<file path="src/rtl/ddio_out_mc.sv">
// ddio_out_mc: multi-channel DDR output register with pipeline, output enable, clear/set and pattern modes
// Ports:
//   clk      - system clock, both edges used
//   aclr     - asynchronous clear, active-high
//   clk_en   - posedge pipeline advance enable
//   datain_h - posedge word per channel, channel c at [c*WIDTH +: WIDTH]
//   datain_l - negedge word per channel, same packing
//   oe       - per-channel output enable
//   sclr     - synchronous clear to 0 (wins over sset)
//   sset     - synchronous set to all-1
//   mode     - 0 DDR, 1 SDR, 2 training, 3 walking-one
//   dataout  - DDR pin data: high-phase word while clk=1, low-phase word while clk=0
//   oe_out   - output enable aligned with dataout
module ddio_out_mc #(
   parameter int              WIDTH     = 8,
   parameter int              NCH       = 3,
   parameter int              PIPE      = 1,
   parameter logic [WIDTH-1:0] TRAIN_PAT = 8'hA5
) (
   input  logic                 clk,
   input  logic                 aclr,
   input  logic                 clk_en,
   input  logic [NCH*WIDTH-1:0] datain_h,
   input  logic [NCH*WIDTH-1:0] datain_l,
   input  logic [NCH-1:0]       oe,
   input  logic                 sclr,
   input  logic                 sset,
   input  logic [1:0]           mode,
   output logic [NCH*WIDTH-1:0] dataout,
   output logic [NCH-1:0]       oe_out
);
   localparam int W = NCH*WIDTH;
   if (PIPE < 1 || PIPE > 4) begin : g_bad_pipe
      $error("ddio_out_mc: PIPE must be in 1..4");
   end
   logic [W-1:0]     h_pipe  [PIPE];
   logic [W-1:0]     l_pipe  [PIPE];
   logic [NCH-1:0]   oe_pipe [PIPE];
   logic [W-1:0]     h1, l1, out_l;
   logic [WIDTH-1:0] walk, walk_nx;
   logic [1:0]       prev_mode;
   // entering mode 3 restarts the walk at bit0, staying in it rotates left
   assign walk_nx = (prev_mode == 2'd3) ? ((walk << 1) | (walk >> (WIDTH-1))) : WIDTH'(1);
   always_comb begin
      h1 = sclr ? '0 : sset ? '1 : (mode == 2'd0 || mode == 2'd1) ? datain_h :
           (mode == 2'd2) ? {NCH{TRAIN_PAT}} : {NCH{walk_nx}};
      l1 = sclr ? '0 : sset ? '1 : (mode == 2'd0) ? datain_l : (mode == 2'd1) ? datain_h :
           (mode == 2'd2) ? {NCH{~TRAIN_PAT}} : {NCH{walk_nx}};
   end
   always_ff @(posedge clk or posedge aclr)
      if (aclr) begin
         for (int i = 0; i < PIPE; i++) begin
            h_pipe[i]  <= '0;
            l_pipe[i]  <= '0;
            oe_pipe[i] <= '0;
         end
         walk      <= '0;
         prev_mode <= '0;
      end else if (clk_en) begin
         h_pipe[0]  <= h1;
         l_pipe[0]  <= l1;
         oe_pipe[0] <= oe;
         for (int i = 1; i < PIPE; i++) begin
            h_pipe[i]  <= h_pipe[i-1];
            l_pipe[i]  <= l_pipe[i-1];
            oe_pipe[i] <= oe_pipe[i-1];
         end
         prev_mode <= mode;
         if (mode == 2'd3) walk <= walk_nx;
      end
   // low-phase word is retimed on the falling edge so it is stable for the whole low phase
   always_ff @(negedge clk or posedge aclr)
      if (aclr) out_l <= '0;
      else      out_l <= l_pipe[PIPE-1];
   assign oe_out = oe_pipe[PIPE-1];
   for (genvar c = 0; c < NCH; c++) begin : g_ch
      assign dataout[c*WIDTH +: WIDTH] = oe_out[c] ?
         (clk ? h_pipe[PIPE-1][c*WIDTH +: WIDTH] : out_l[c*WIDTH +: WIDTH]) : '0;
   end
endmodule
</file>
<file path="config.mk">
export PLATFORM = asap7
export DESIGN_NAME = ddio_out_mc
export DESIGN_NICKNAME = d
export VERILOG_FILES = /design/src/rtl/ddio_out_mc.sv
export SDC_FILE = /design/constraint.sdc
export NUM_CORES = 1
export LEC_CHECK = 0
export BUFFER_PORTS_ARGS = -buffer_cell BUFx2_ASAP7_75t_R
export CAP_MARGIN = 20
export CORE_UTILIZATION = 55
export CORNER = TC
export DETAILED_ROUTE_END_ITERATION = 7
export PLACE_DENSITY = 0.84
export SLEW_MARGIN = 20
export SYNTH_ARGS = -nofsm -noshare
export SYNTH_HDL_FRONTEND = slang
export SYNTH_SLANG_ARGS = --single-unit
</file>
<file path="constraint.sdc">
# times in ps, capacitances in fF
create_clock -name clk -period 570 [get_ports clk]
set_clock_uncertainty 20 [all_clocks]
set_input_delay 114 -clock clk [delete_from_list [all_inputs] [get_ports clk]]
set_output_delay 114 -clock clk [all_outputs]
set_load 0.5 [all_outputs]
</file>
**Yosys cells after proc, flatten, opt, wreduce, memory -nomap -nowiden**

Cells that the tools add are included.

- Bits in read-only memories: 0
- Memories: 0
- Register bits: 85
- RAM bits: 0
- Input port bits: 58
- Output and inout port bits: 27
- Bits in latches: 0

- Multipliers: 0
- Bitwise logic cells: 1
- Reduce and logical (&&, ||, !) cells: 3
- Equality and inequality tests: 4
- Divide/modulo/power cells: 0
- $add $sub $neg: 0
- Muxes and demuxes: 16
- Magnitude comparators: 0
- Shifts and indexed selects: 0

Operator list:

| cell | number |
|---|---|
| 2-to-1 mux 24 bit | 9 |
| 2-to-1 mux 8 bit | 7 |
| OR 8 x 1 -> 8 bit | 1 |
| equality test 2 bit (second input constant) | 3 |
| equality test 2 x 1 -> 1 bit (second input constant) | 1 |
| zero test 2 bit | 1 |
| AND reduction 2 bit | 1 |
| logical OR 1 bit | 1 |

**Depth between registers and ports, before layout**

Gate-level depths: netlist of the first run.

- Word-level depth: 7
- Depth in mapped cells: 6
- Gate-level depth less buffers: 4

==> results.json, run 1 <==
{
  "outcome": "complete, but fails checks",
  "violations": "setup timing",
  "holdCritPathClass": "in -> async",
  "hold_viol": 0,
  "dpl_worst_slack_ps": 16.04,
  "arrival_ps": 514,
  "syn_area_per_cell_um2": 0.1532,
  "cp-end-kind": "primary output",
  "p_per_area_nw_per_um2": 8523,
  "io_buffer_count": 84,
  "initial_core_util_pct": 56.08,
  "critPathRequiredTime_ps": 436,
  "drtAntennaViolNets": 0,
  "dieArea_um2": 160.3,
  "synthAdderAreaFrac_pct": 0,
  "worstMarginPinSlew_ps": 176.7,
  "die_w_um": 12.66,
  "worst-setup-path-type": "reg -> out",
  "grt_first_pass_wirelength_mm": 2.245,
  "synth_compound_area_share_pct": 28.15,
  "setup_viol_count_final": 36,
  "cts.clk_slew.worst_paths_ps": 106,
  "synthDistinctLibCells": 26,
  "wire_per_inst_um": 2.024,
  "netlist_instances": 408,
  "nets": 681,
  "grt_usage_pct": 10.98,
  "synth_comb_area_leader": "compound AO/OA/AOI/OAI gates",
  "die_y_um": 12.66,
  "setup_ws_ps": -77.50,
  "layout.cells.non_filler": 710,
  "synth-seq-cells": 85,
  "synth_seq_area_share_pct": 51.55,
  "overflow": 0,
  "std_cell_rows": 39,
  "vias": 5021,
  "nFillCells": 490,
  "path_max_fanout": 1,
  "gp_congestion": 0.5573,
  "vdd_ir_drop_max_mv": 5.002,
  "area_growth_syn_to_layout_pct": 31.26,
  "maxCapViolations": 0,
  "ios": 85,
  "dpl.cell_count": 628,
  "utilization_pct": 73.61,
  "fin_tns_setup_ps": -1366,
  "wirelength_mm": 1.437,
  "hpwl_um": 960.3,
  "critPathLaunch": "out_l[21]",
  "core_area_um2": 111.5,
  "grt_max_degree": 47,
  "p_leak_nw": 50.06,
  "worstReg2RegStart": "l_pipe[21]",
  "maxSlewHeadroom_pct": 44.77,
  "first_pass_iters": 4,
  "grt_pass1_vias": 5122,
  "mostFrequentLayoutCells": "85 x DFFASRHQNx1, 85 x TIEHIx1, 76 x BUFx2, 73 x INVx1, 49 x INVx2",
  "insertion_delay_ps": 90,
  "diodes": 0,
  "dr.first_iter.drc_count": 221,
  "yosys.area_share.simple_pct": 10.99,
  "critPathLaunchType": "flop",
  "rsz0062_at_grt": "yes",
  "ys_warn_count": 1,
  "cts_tree": "done",
  "drive_gt1_share_pct": 37.82,
  "drv_slew": 0,
  "drc_errors": 0,
  "vias_per_cell": 7.072,
  "synth_xor_area_share_pct": 0,
  "syn_area_um2": 62.50
}
## sequential cells by signal (all words and copies together), names as in the netlist
register,count
h_pipe,24
walk,8
l_pipe,24
out_l,24
prev_mode,2
oe_out,3
## final timing paths
check	to	slack, ps	cells after the start
max	dataout[21]	-77	3
min	oe_out[0]	18	4
max reg2reg	out_l[21]	149	1
min reg2reg	walk[6]	27	1
max in group asynchronous	out_l[8]	112	5
min in group clk	oe_out[1]	23	3
## Yosys cell counts, drive strengths merged
library cell / count / area share, %
OR5: 5 / 0.93
OAI21: 4 / 0.75
TIEHI: 1 / 0.070
OR3: 1 / 0.14
OA31: 4 / 1.4
AO22: 12 / 2.5
AO221: 33 / 7.7
BUF: 31 / 3.8
OR2: 3 / 0.42
DFFASRHQN: 85 / 52
OAI22: 16 / 3.7
NOR2: 12 / 1.7
NAND2: 30 / 4.2
AND3: 10 / 1.4
AO21: 25 / 3.5
INV: 76 / 5.4
NOR3: 1 / 0.26
AO222: 3 / 0.84
AOI21: 1 / 0.19
OA211: 36 / 6.7
AND2: 14 / 2.0
OA21: 5 / 0.82
## final cells by class
| cell class | count | area (um^2) | area share, % |
|---|---|---|---|
| sequential | 85 | 32.22 | 39.27 |
| multi-input combinational | 215 | 24.47 | 29.82 |
| clock inverter | 55 | 5.949 | 7.251 |
| timing repair buffer | 69 | 5.278 | 6.433 |
| clock buffer | 48 | 4.797 | 5.847 |
| tie | 85 | 3.718 | 4.532 |
| inverter | 75 | 3.339 | 4.070 |
| tap | 78 | 2.274 | 2.772 |
## stage by stage
step,instance area [um^2],hold WS (ps),total power [W]
floorplan,66.19,34.70,0.0003320
global placement,72.81,36.99,0.0003499
detailed placement,72.81,37.12,0.0003517
CTS,81.59,5.726,0.0006768
global route,82.04,14.62,0.0007256
finish,82.04,18.25,0.0006992
## report_power, final
| group | total [W] | internal (W) | switching (W) |
|---|---|---|---|
| sequential | 0.000170 | 0.000157 | 0.0000125 |
| combinational | 0.0000654 | 0.0000278 | 0.0000375 |
| clock | 0.000464 | 0.000221 | 0.000243 |
## metal layers
metal	global-route usage, %	wire length (um)	up-vias	part of all wire (%)
M6	0	0	0	0
M7	0	0	-	0
M5	7.351	96	0	6.7
M4	6.871	252	125	18
M3	19.02	683	501	48
M1	-	-	1777	-
M2	22.10	405	2618	28
## cells by family after synthesis
| logic type | Yosys count |
|---|---|
| AND/OR/NAND/NOR | 76 |
| buffers and inverters | 107 |
| other | 1 |
| AO/OA/AOI/OAI | 139 |
| flip-flops | 85 |
## worst max-delay path: stages, from the launching register on
cell and delay, ps:
DFFASRHQNx1 61, NAND2x1 12, OA211x2 36, BUFx3 19
## what timing repair did
action                                  4_1_cts  5_1_grt
pin swaps                                    14        9
cloned                                        1        0
hold buffers                                  4        0
gates resized for setup                      32        8
endpoints found under the hold margin         4        0
endpoints found under the setup margin       36       36
setup buffers                                 0        1
Power figures use the tool's default switching activity.
==> run 2, diff against run 1 <==
--- a/config.mk
+++ b/config.mk
@@ -5,12 +5,13 @@
 export SDC_FILE = /design/constraint.sdc
 export NUM_CORES = 1
 export LEC_CHECK = 0
+export ABC_AREA = 1
 export BUFFER_PORTS_ARGS = -buffer_cell BUFx2_ASAP7_75t_R
 export CAP_MARGIN = 20
 export CORE_UTILIZATION = 55
 export CORNER = TC
 export DETAILED_ROUTE_END_ITERATION = 7
-export PLACE_DENSITY = 0.84
+export PLACE_DENSITY = 0.83
 export SLEW_MARGIN = 20
 export SYNTH_ARGS = -nofsm -noshare
 export SYNTH_HDL_FRONTEND = slang
==> run 2 against run 1 <==
  * The run still ends with setup timing unresolved
  * Cell count rose by 4.6%
  * Sequential power shrank 6%
  * Combinational power is 8.0% higher
  * Critical path depth is the same
  * Non-clock buffer count down 6
==> results.json, run 2 <==
{
  "drv_slew": 0,
  "wire_per_inst_um": 1.900,
  "diodes": 0,
  "critPathLaunchType": "flop",
  "netlist_instances": 449,
  "path_depth": 3,
  "cts_tree": "done",
  "area_growth_syn_to_layout_pct": 21.68,
  "cp-end-kind": "primary output",
  "reg.largest.list": "h_pipe (24), l_pipe (24), out_l (24)",
  "holdCritPathClass": "in -> async",
  "netlist_top_cells_count": "85 x DFFASRHQNx1, 56 x AO21x1, 53 x AOI21x1",
  "synth_area_leaders": "DFFASRHQNx1 47%, AOI21x1 8.9%, OAI21x1 8.6%",
  "grt_usage_pct": 10.26,
  "dieArea_um2": 174.4,
  "critical_path.top_delay_family": "flip-flops",
  "io_buffer_count": 84,
  "combPwrFrac_pct": 12.6,
  "std_cell_rows": 41,
  "crit_chain": "AO21x1 -> AOI21x1 -> BUFx3",
  "hpwl_um": 965.9,
  "arrival_ps": 512,
  "worstMarginPinSlew_ps": 204.5,
  "cts.clk_slew.worst_paths_ps": 33,
  "crit_buf_inv": 1,
  "syn_area_per_cell_um2": 0.1539,
  "yosysMostFrequentCell": "DFFASRHQNx1",
  "rsz0062_at_grt": "yes",
  "grt_first_pass_wirelength_mm": 2.271,
  "nets": 710,
  "power.share.clock_pct": 59.0,
  "core_area_um2": 123.7,
  "p_per_area_nw_per_um2": 6678,
  "die_w_um": 13.21,
  "setup_ws_ps": -75.98,
  "path_max_fanout": 1,
  "switchingPower_w": 0.0002251,
  "synth-seq-cells": 85,
  "pwr-share-seq_pct": 28.4,
  "p_sw_share_pct": 40.10,
  "placed_area_um2": 77.90,
  "outcome": "complete, but fails checks",
  "vias_per_cell": 6.713,
  "drtAntennaViolNets": 0,
  "hold_viol": 0,
  "initial_core_util_pct": 55.83,
  "synth_area_leader_cell": "DFFASRHQNx1",
  "synth_seq_area_share_pct": 46.64,
  "internal_power_w": 0.0003362,
  "maxCapViolations": 0,
  "stdcell_area_um2": 84.05,
  "violations": "setup timing",
  "gp_congestion": 0.5765,
  "dr.first_iter.drc_count": 109,
  "ys_warn_count": 1,
  "p_leak_nw": 51.32,
  "grt_pass1_vias": 4997,
  "vias": 4988,
  "ios": 85,
  "maxSlewHeadroom_pct": 36.08,
  "finalPower_w": 0.0005613,
  "cts_setup_buffers": 0,
  "worst-setup-path-type": "reg -> out",
  "syn_area_um2": 69.08,
  "drive_gt1_share_pct": 22.84,
  "setup_viol_count_final": 24,
  "crit_slowest_cell": "DFFASRHQNx1",
  "insertion_delay_ps": 92,
  "dpl.cell_count": 666,
  "grt_max_degree": 86,
  "first_pass_iters": 3,
  "layout.cells.non_filler": 743,
  "critPathRequiredTime_ps": 436,
  "async_flop_share_pct": 100.0,
  "ff2ff_path_depth": 1,
  "synth_top_area_share_pct": 46.64,
  "overflow": 0,
  "hold_ws_ps": 14.24,
  "die_y_um": 13.21,
  "synth_top_flop_cell": "DFFASRHQNx1",
  "cp_slowest_stage_delay_ps": 55,
  "mostFrequentLayoutCells": "85 x DFFASRHQNx1, 85 x TIEHIx1, 82 x INVx1, 64 x BUFx2, 56 x AO21x1",
  "synthDistinctLibCells": 25,
  "drc_errors": 0,
  "wirelength_mm": 1.412,
  "vdd_ir_drop_max_mv": 4.821
}
run 2: changes by cell type after synthesis, moves of 8 or more:
cell / before / now
OA211x2: 36 / 0
AND2x2: 14 / 2
INVx1: 74 / 36
OAI21x1: 4 / 51
AOI21x1: 1 / 53
BUFx2: 26 / 18
OR2x2: 3 / 12
NAND2x1: 30 / 38
AO22x1: 12 / 4
AO221x1: 33 / 0
AO21x1: 25 / 56
AOI211x1: 0 / 12
run 2: area by class of cell:
type	count	area (um^2)
Clock buffer	49	5.147
Clock inverter	53	2.799
Fill cell	605	39.69
Inverter	41	1.954
Multi-Input combinational cell	285	31.07
Sequential cell	85	32.22
Tap cell	82	2.391
Tie cell	85	3.718
Timing Repair Buffer	63	4.753
run 2: what timing repair did:
action,CTS,global route
hold buffers,0,0
setup endpoints to repair,24,24
resized for setup,24,0
pin swaps,10,9
run 2: metal layers:
| metal | part of all wire, % | routed length [um] | GRT usage [%] | up-vias |
|---|---|---|---|---|
| M7 | 0 | 0 | 0 | - |
| M6 | 0 | 0 | 0 | 0 |
| M5 | 8.3 | 117 | 7.685 | 0 |
| M4 | 13 | 184 | 5.808 | 118 |
| M3 | 46 | 644 | 16.98 | 380 |
| M2 | 33 | 465 | 21.42 | 2655 |
| M1 | - | - | - | 1835 |
run 2: tightest hold or removal path, cell delays in order:
cell    delay [ps]
BUFx2           16
INVx2            7
BUFx10          26
run 2: kinds of logic (layout without fill, tap and decap cells):
kind of cell / after synthesis / after routing / synth area share (%)
AO/OA/AOI/OAI: 197 / 197 / 32.82
buffers and inverters: 78 / 206 / 8.316
flip-flops: 85 / 85 / 46.64
other: 1 / 85 / 0.06332
AND/OR/NAND/NOR: 88 / 88 / 12.16
run 2: path summary, 6_finish.rpt:
kind | from | endpoint | slack, ps
max | out_l[0] | dataout[0] | -76
min | aclr | h_pipe[12] | 14
max reg2reg | l_pipe[23] | out_l[23] | 177
min reg2reg | l_pipe[2] | l_pipe[2] | 37
max in group asynchronous | aclr | out_l[4] | 165
min in group clk | oe[1] | oe_out[1] | 18
run 2: power by group through the flow:
stage / clock [W] / combinational, W / sequential, W
after floorplan: 0.0000905 / 0.0000614 / 0.000160
after global placement: 0.0000796 / 0.0000691 / 0.000163
after detailed placement: 0.0000796 / 0.0000700 / 0.000163
after CTS: 0.000331 / 0.0000702 / 0.000159
after global routing: 0.000350 / 0.0000745 / 0.000160
final: 0.000331 / 0.0000706 / 0.000159
run 2: through the flow:
stage	setup WS [ps]	TNS (ps)	utilization [%]
2_1_floorplan	24.28	0	-
3_3_place_gp	-16.41	-382.0	62.96
3_5_place_dp	-16.47	-382.7	62.96
4_1_cts	-75.23	-1739	67.93
5_1_grt	-84.54	-1938	67.93
6_report	-75.98	-1703	67.93
==> run 3, diff against run 2 <==
--- a/config.mk
+++ b/config.mk
@@ -10,6 +10,7 @@
 export CAP_MARGIN = 20
 export CORE_UTILIZATION = 55
 export CORNER = TC
+export CTS_BUF_LIST = BUFx16f_ASAP7_75t_R
 export DETAILED_ROUTE_END_ITERATION = 7
 export PLACE_DENSITY = 0.83
 export SLEW_MARGIN = 20
==> run 3 against run 2 <==
  * The flow still finishes with violations (setup timing)
  * Die area did not move
  * Via count is 1.2% higher
  * Count of clock-buffer cells in the layout is 6 lower
  * Wire length grew 4.2%
==> results.json, run 3 (same netlist as run 2, synthesis figures left out) <==
{
  "critPathLaunchType": "flop",
  "ff2ff_path_depth": 1,
  "hold_viol": 0,
  "arrival_ps": 483,
  "gp_congestion": 0.5765,
  "p_leak_nw": 57.42,
  "cts_tree": "done",
  "crit_end": "dataout[0]",
  "maxCapViolations": 0,
  "ios": 85,
  "vias": 5046,
  "io_buffer_count": 84,
  "placed_area_um2": 77.90,
  "critPathLaunch": "out_l[0]",
  "maxSlewHeadroom_pct": 38.42,
  "mostFrequentLayoutCells": "87 x INVx1, 85 x DFFASRHQNx1, 85 x TIEHIx1, 60 x BUFx2, 56 x AO21x1",
  "grt_max_degree": 86,
  "worstReg2RegStart": "l_pipe[23]",
  "violations": "setup timing",
  "insertion_delay_ps": 68,
  "vdd_ir_drop_max_mv": 6.143,
  "drive_gt1_share_pct": 22.09,
  "stdcell_area_um2": 87.38,
  "worstMarginPinSlew_ps": 197.0,
  "setup_ws_ps": -47.18,
  "cts_setup_buffers": 0,
  "holdCritPathClass": "reg -> reg",
  "cts.clk_slew.worst_paths_ps": 13,
  "wirelength_mm": 1.471,
  "p_sw_share_pct": 34.75,
  "core_area_um2": 123.7,
  "path_max_fanout": 1,
  "r2r_slack_ps": 174,
  "grt_usage_pct": 10.66,
  "postCtsHoldBufs": 0,
  "critPathRequiredTime_ps": 436,
  "internal_power_w": 0.0004723,
  "outcome": "complete, but fails checks",
  "drv_slew": 0,
  "r2r_end": "out_l[23]",
  "drc_errors": 0,
  "p_per_area_nw_per_um2": 8285,
  "fin_tns_setup_ps": -959.6,
  "hpwl_um": 965.9,
  "switchingPower_w": 0.0002516,
  "nets": 710,
  "power.share.clock_pct": 68.0,
  "diodes": 0,
  "std_cell_rows": 41,
  "rsz0062_at_grt": "yes",
  "layout_commonest_cell": "INVx1",
  "setup_viol_count_final": 24,
  "first_pass_iters": 3,
  "wire_per_inst_um": 1.980,
  "vias_per_cell": 6.791,
  "overflow": 0,
  "worst-setup-path-type": "reg -> out",
  "dpl_worst_slack_ps": -16.47,
  "cp-end-kind": "primary output",
  "nFillCells": 577,
  "die_y_um": 13.21,
  "grt_pass1_vias": 5113,
  "combPwrFrac_pct": 9.8,
  "dieArea_um2": 174.4,
  "initial_core_util_pct": 55.83,
  "reg.largest.list": "h_pipe (24), l_pipe (24), out_l (24)",
  "pwr-share-seq_pct": 22.2,
  "dr.first_iter.drc_count": 80,
  "grt_first_pass_wirelength_mm": 2.360,
  "area_growth_syn_to_layout_pct": 26.49,
  "drtAntennaViolNets": 0,
  "die_w_um": 13.21
}
[run 3: layout make-up]
class	count	area [um^2]	area share, %
Clock buffer	43	8.194	9.378
Inverter	41	1.954	2.236
Tap cell	82	2.391	2.737
Timing Repair Buffer	63	4.753	5.440
Tie cell	85	3.718	4.255
Sequential cell	85	32.22	36.88
Clock inverter	59	3.076	3.521
Multi-Input combinational cell	285	31.07	35.56
[run 3: how the worst min path moves through the flow]
stage / from / to / slack [ps] / depth (start not counted)
finish: l_pipe[2] / l_pipe[2] / 38 / 1
global route: l_pipe[2] / l_pipe[2] / 38 / 1
CTS: l_pipe[18] / l_pipe[18] / 38 / 1
detailed placement: l_pipe[2] / l_pipe[2] / 38 / 1
global placement: l_pipe[13] / l_pipe[13] / 37 / 1
floorplan: l_pipe[2] / l_pipe[2] / 36 / 1
[run 3: power groups by stage]
stage / registers (W) / logic (W) / clock network (W)
2_1_floorplan: 0.000160 / 0.0000614 / 0.0000905
3_3_place_gp: 0.000163 / 0.0000691 / 0.0000796
3_5_place_dp: 0.000163 / 0.0000700 / 0.0000796
4_1_cts: 0.000161 / 0.0000706 / 0.000492
5_1_grt: 0.000162 / 0.0000748 / 0.000512
6_report: 0.000161 / 0.0000710 / 0.000492
[run 3: what timing repair did]
item	CTS	global route
pin swaps	10	8
endpoints found under the setup margin	24	24
resized for setup	24	0
[run 3: worst max-delay path, stage by stage, from the launching register on]
cell and delay (ps):
DFFASRHQNx1 55, AO21x1 26, AOI21x1 16, BUFx3 20
[run 3: stage by stage]
step | utilization (%) | hold WS, ps | cells | power [W]
floorplan | - | 35.50 | 533 | 0.0003121
global placement | 62.96 | 37.28 | 666 | 0.0003114
detailed placement | 62.96 | 37.51 | 666 | 0.0003127
CTS | 70.61 | 37.63 | 743 | 0.0007238
global route | 70.61 | 38.48 | 743 | 0.0007484
finish | 70.61 | 37.59 | 743 | 0.0007240
[run 3: metal layers]
metal,wire length (um),track usage (%),vias to the layer above
M1,-,-,1835
M2,468,22.04,2659
M3,689,18.64,435
M4,195,5.107,117
M5,116,7.826,0
M6,0,0,0
M7,0,0,-
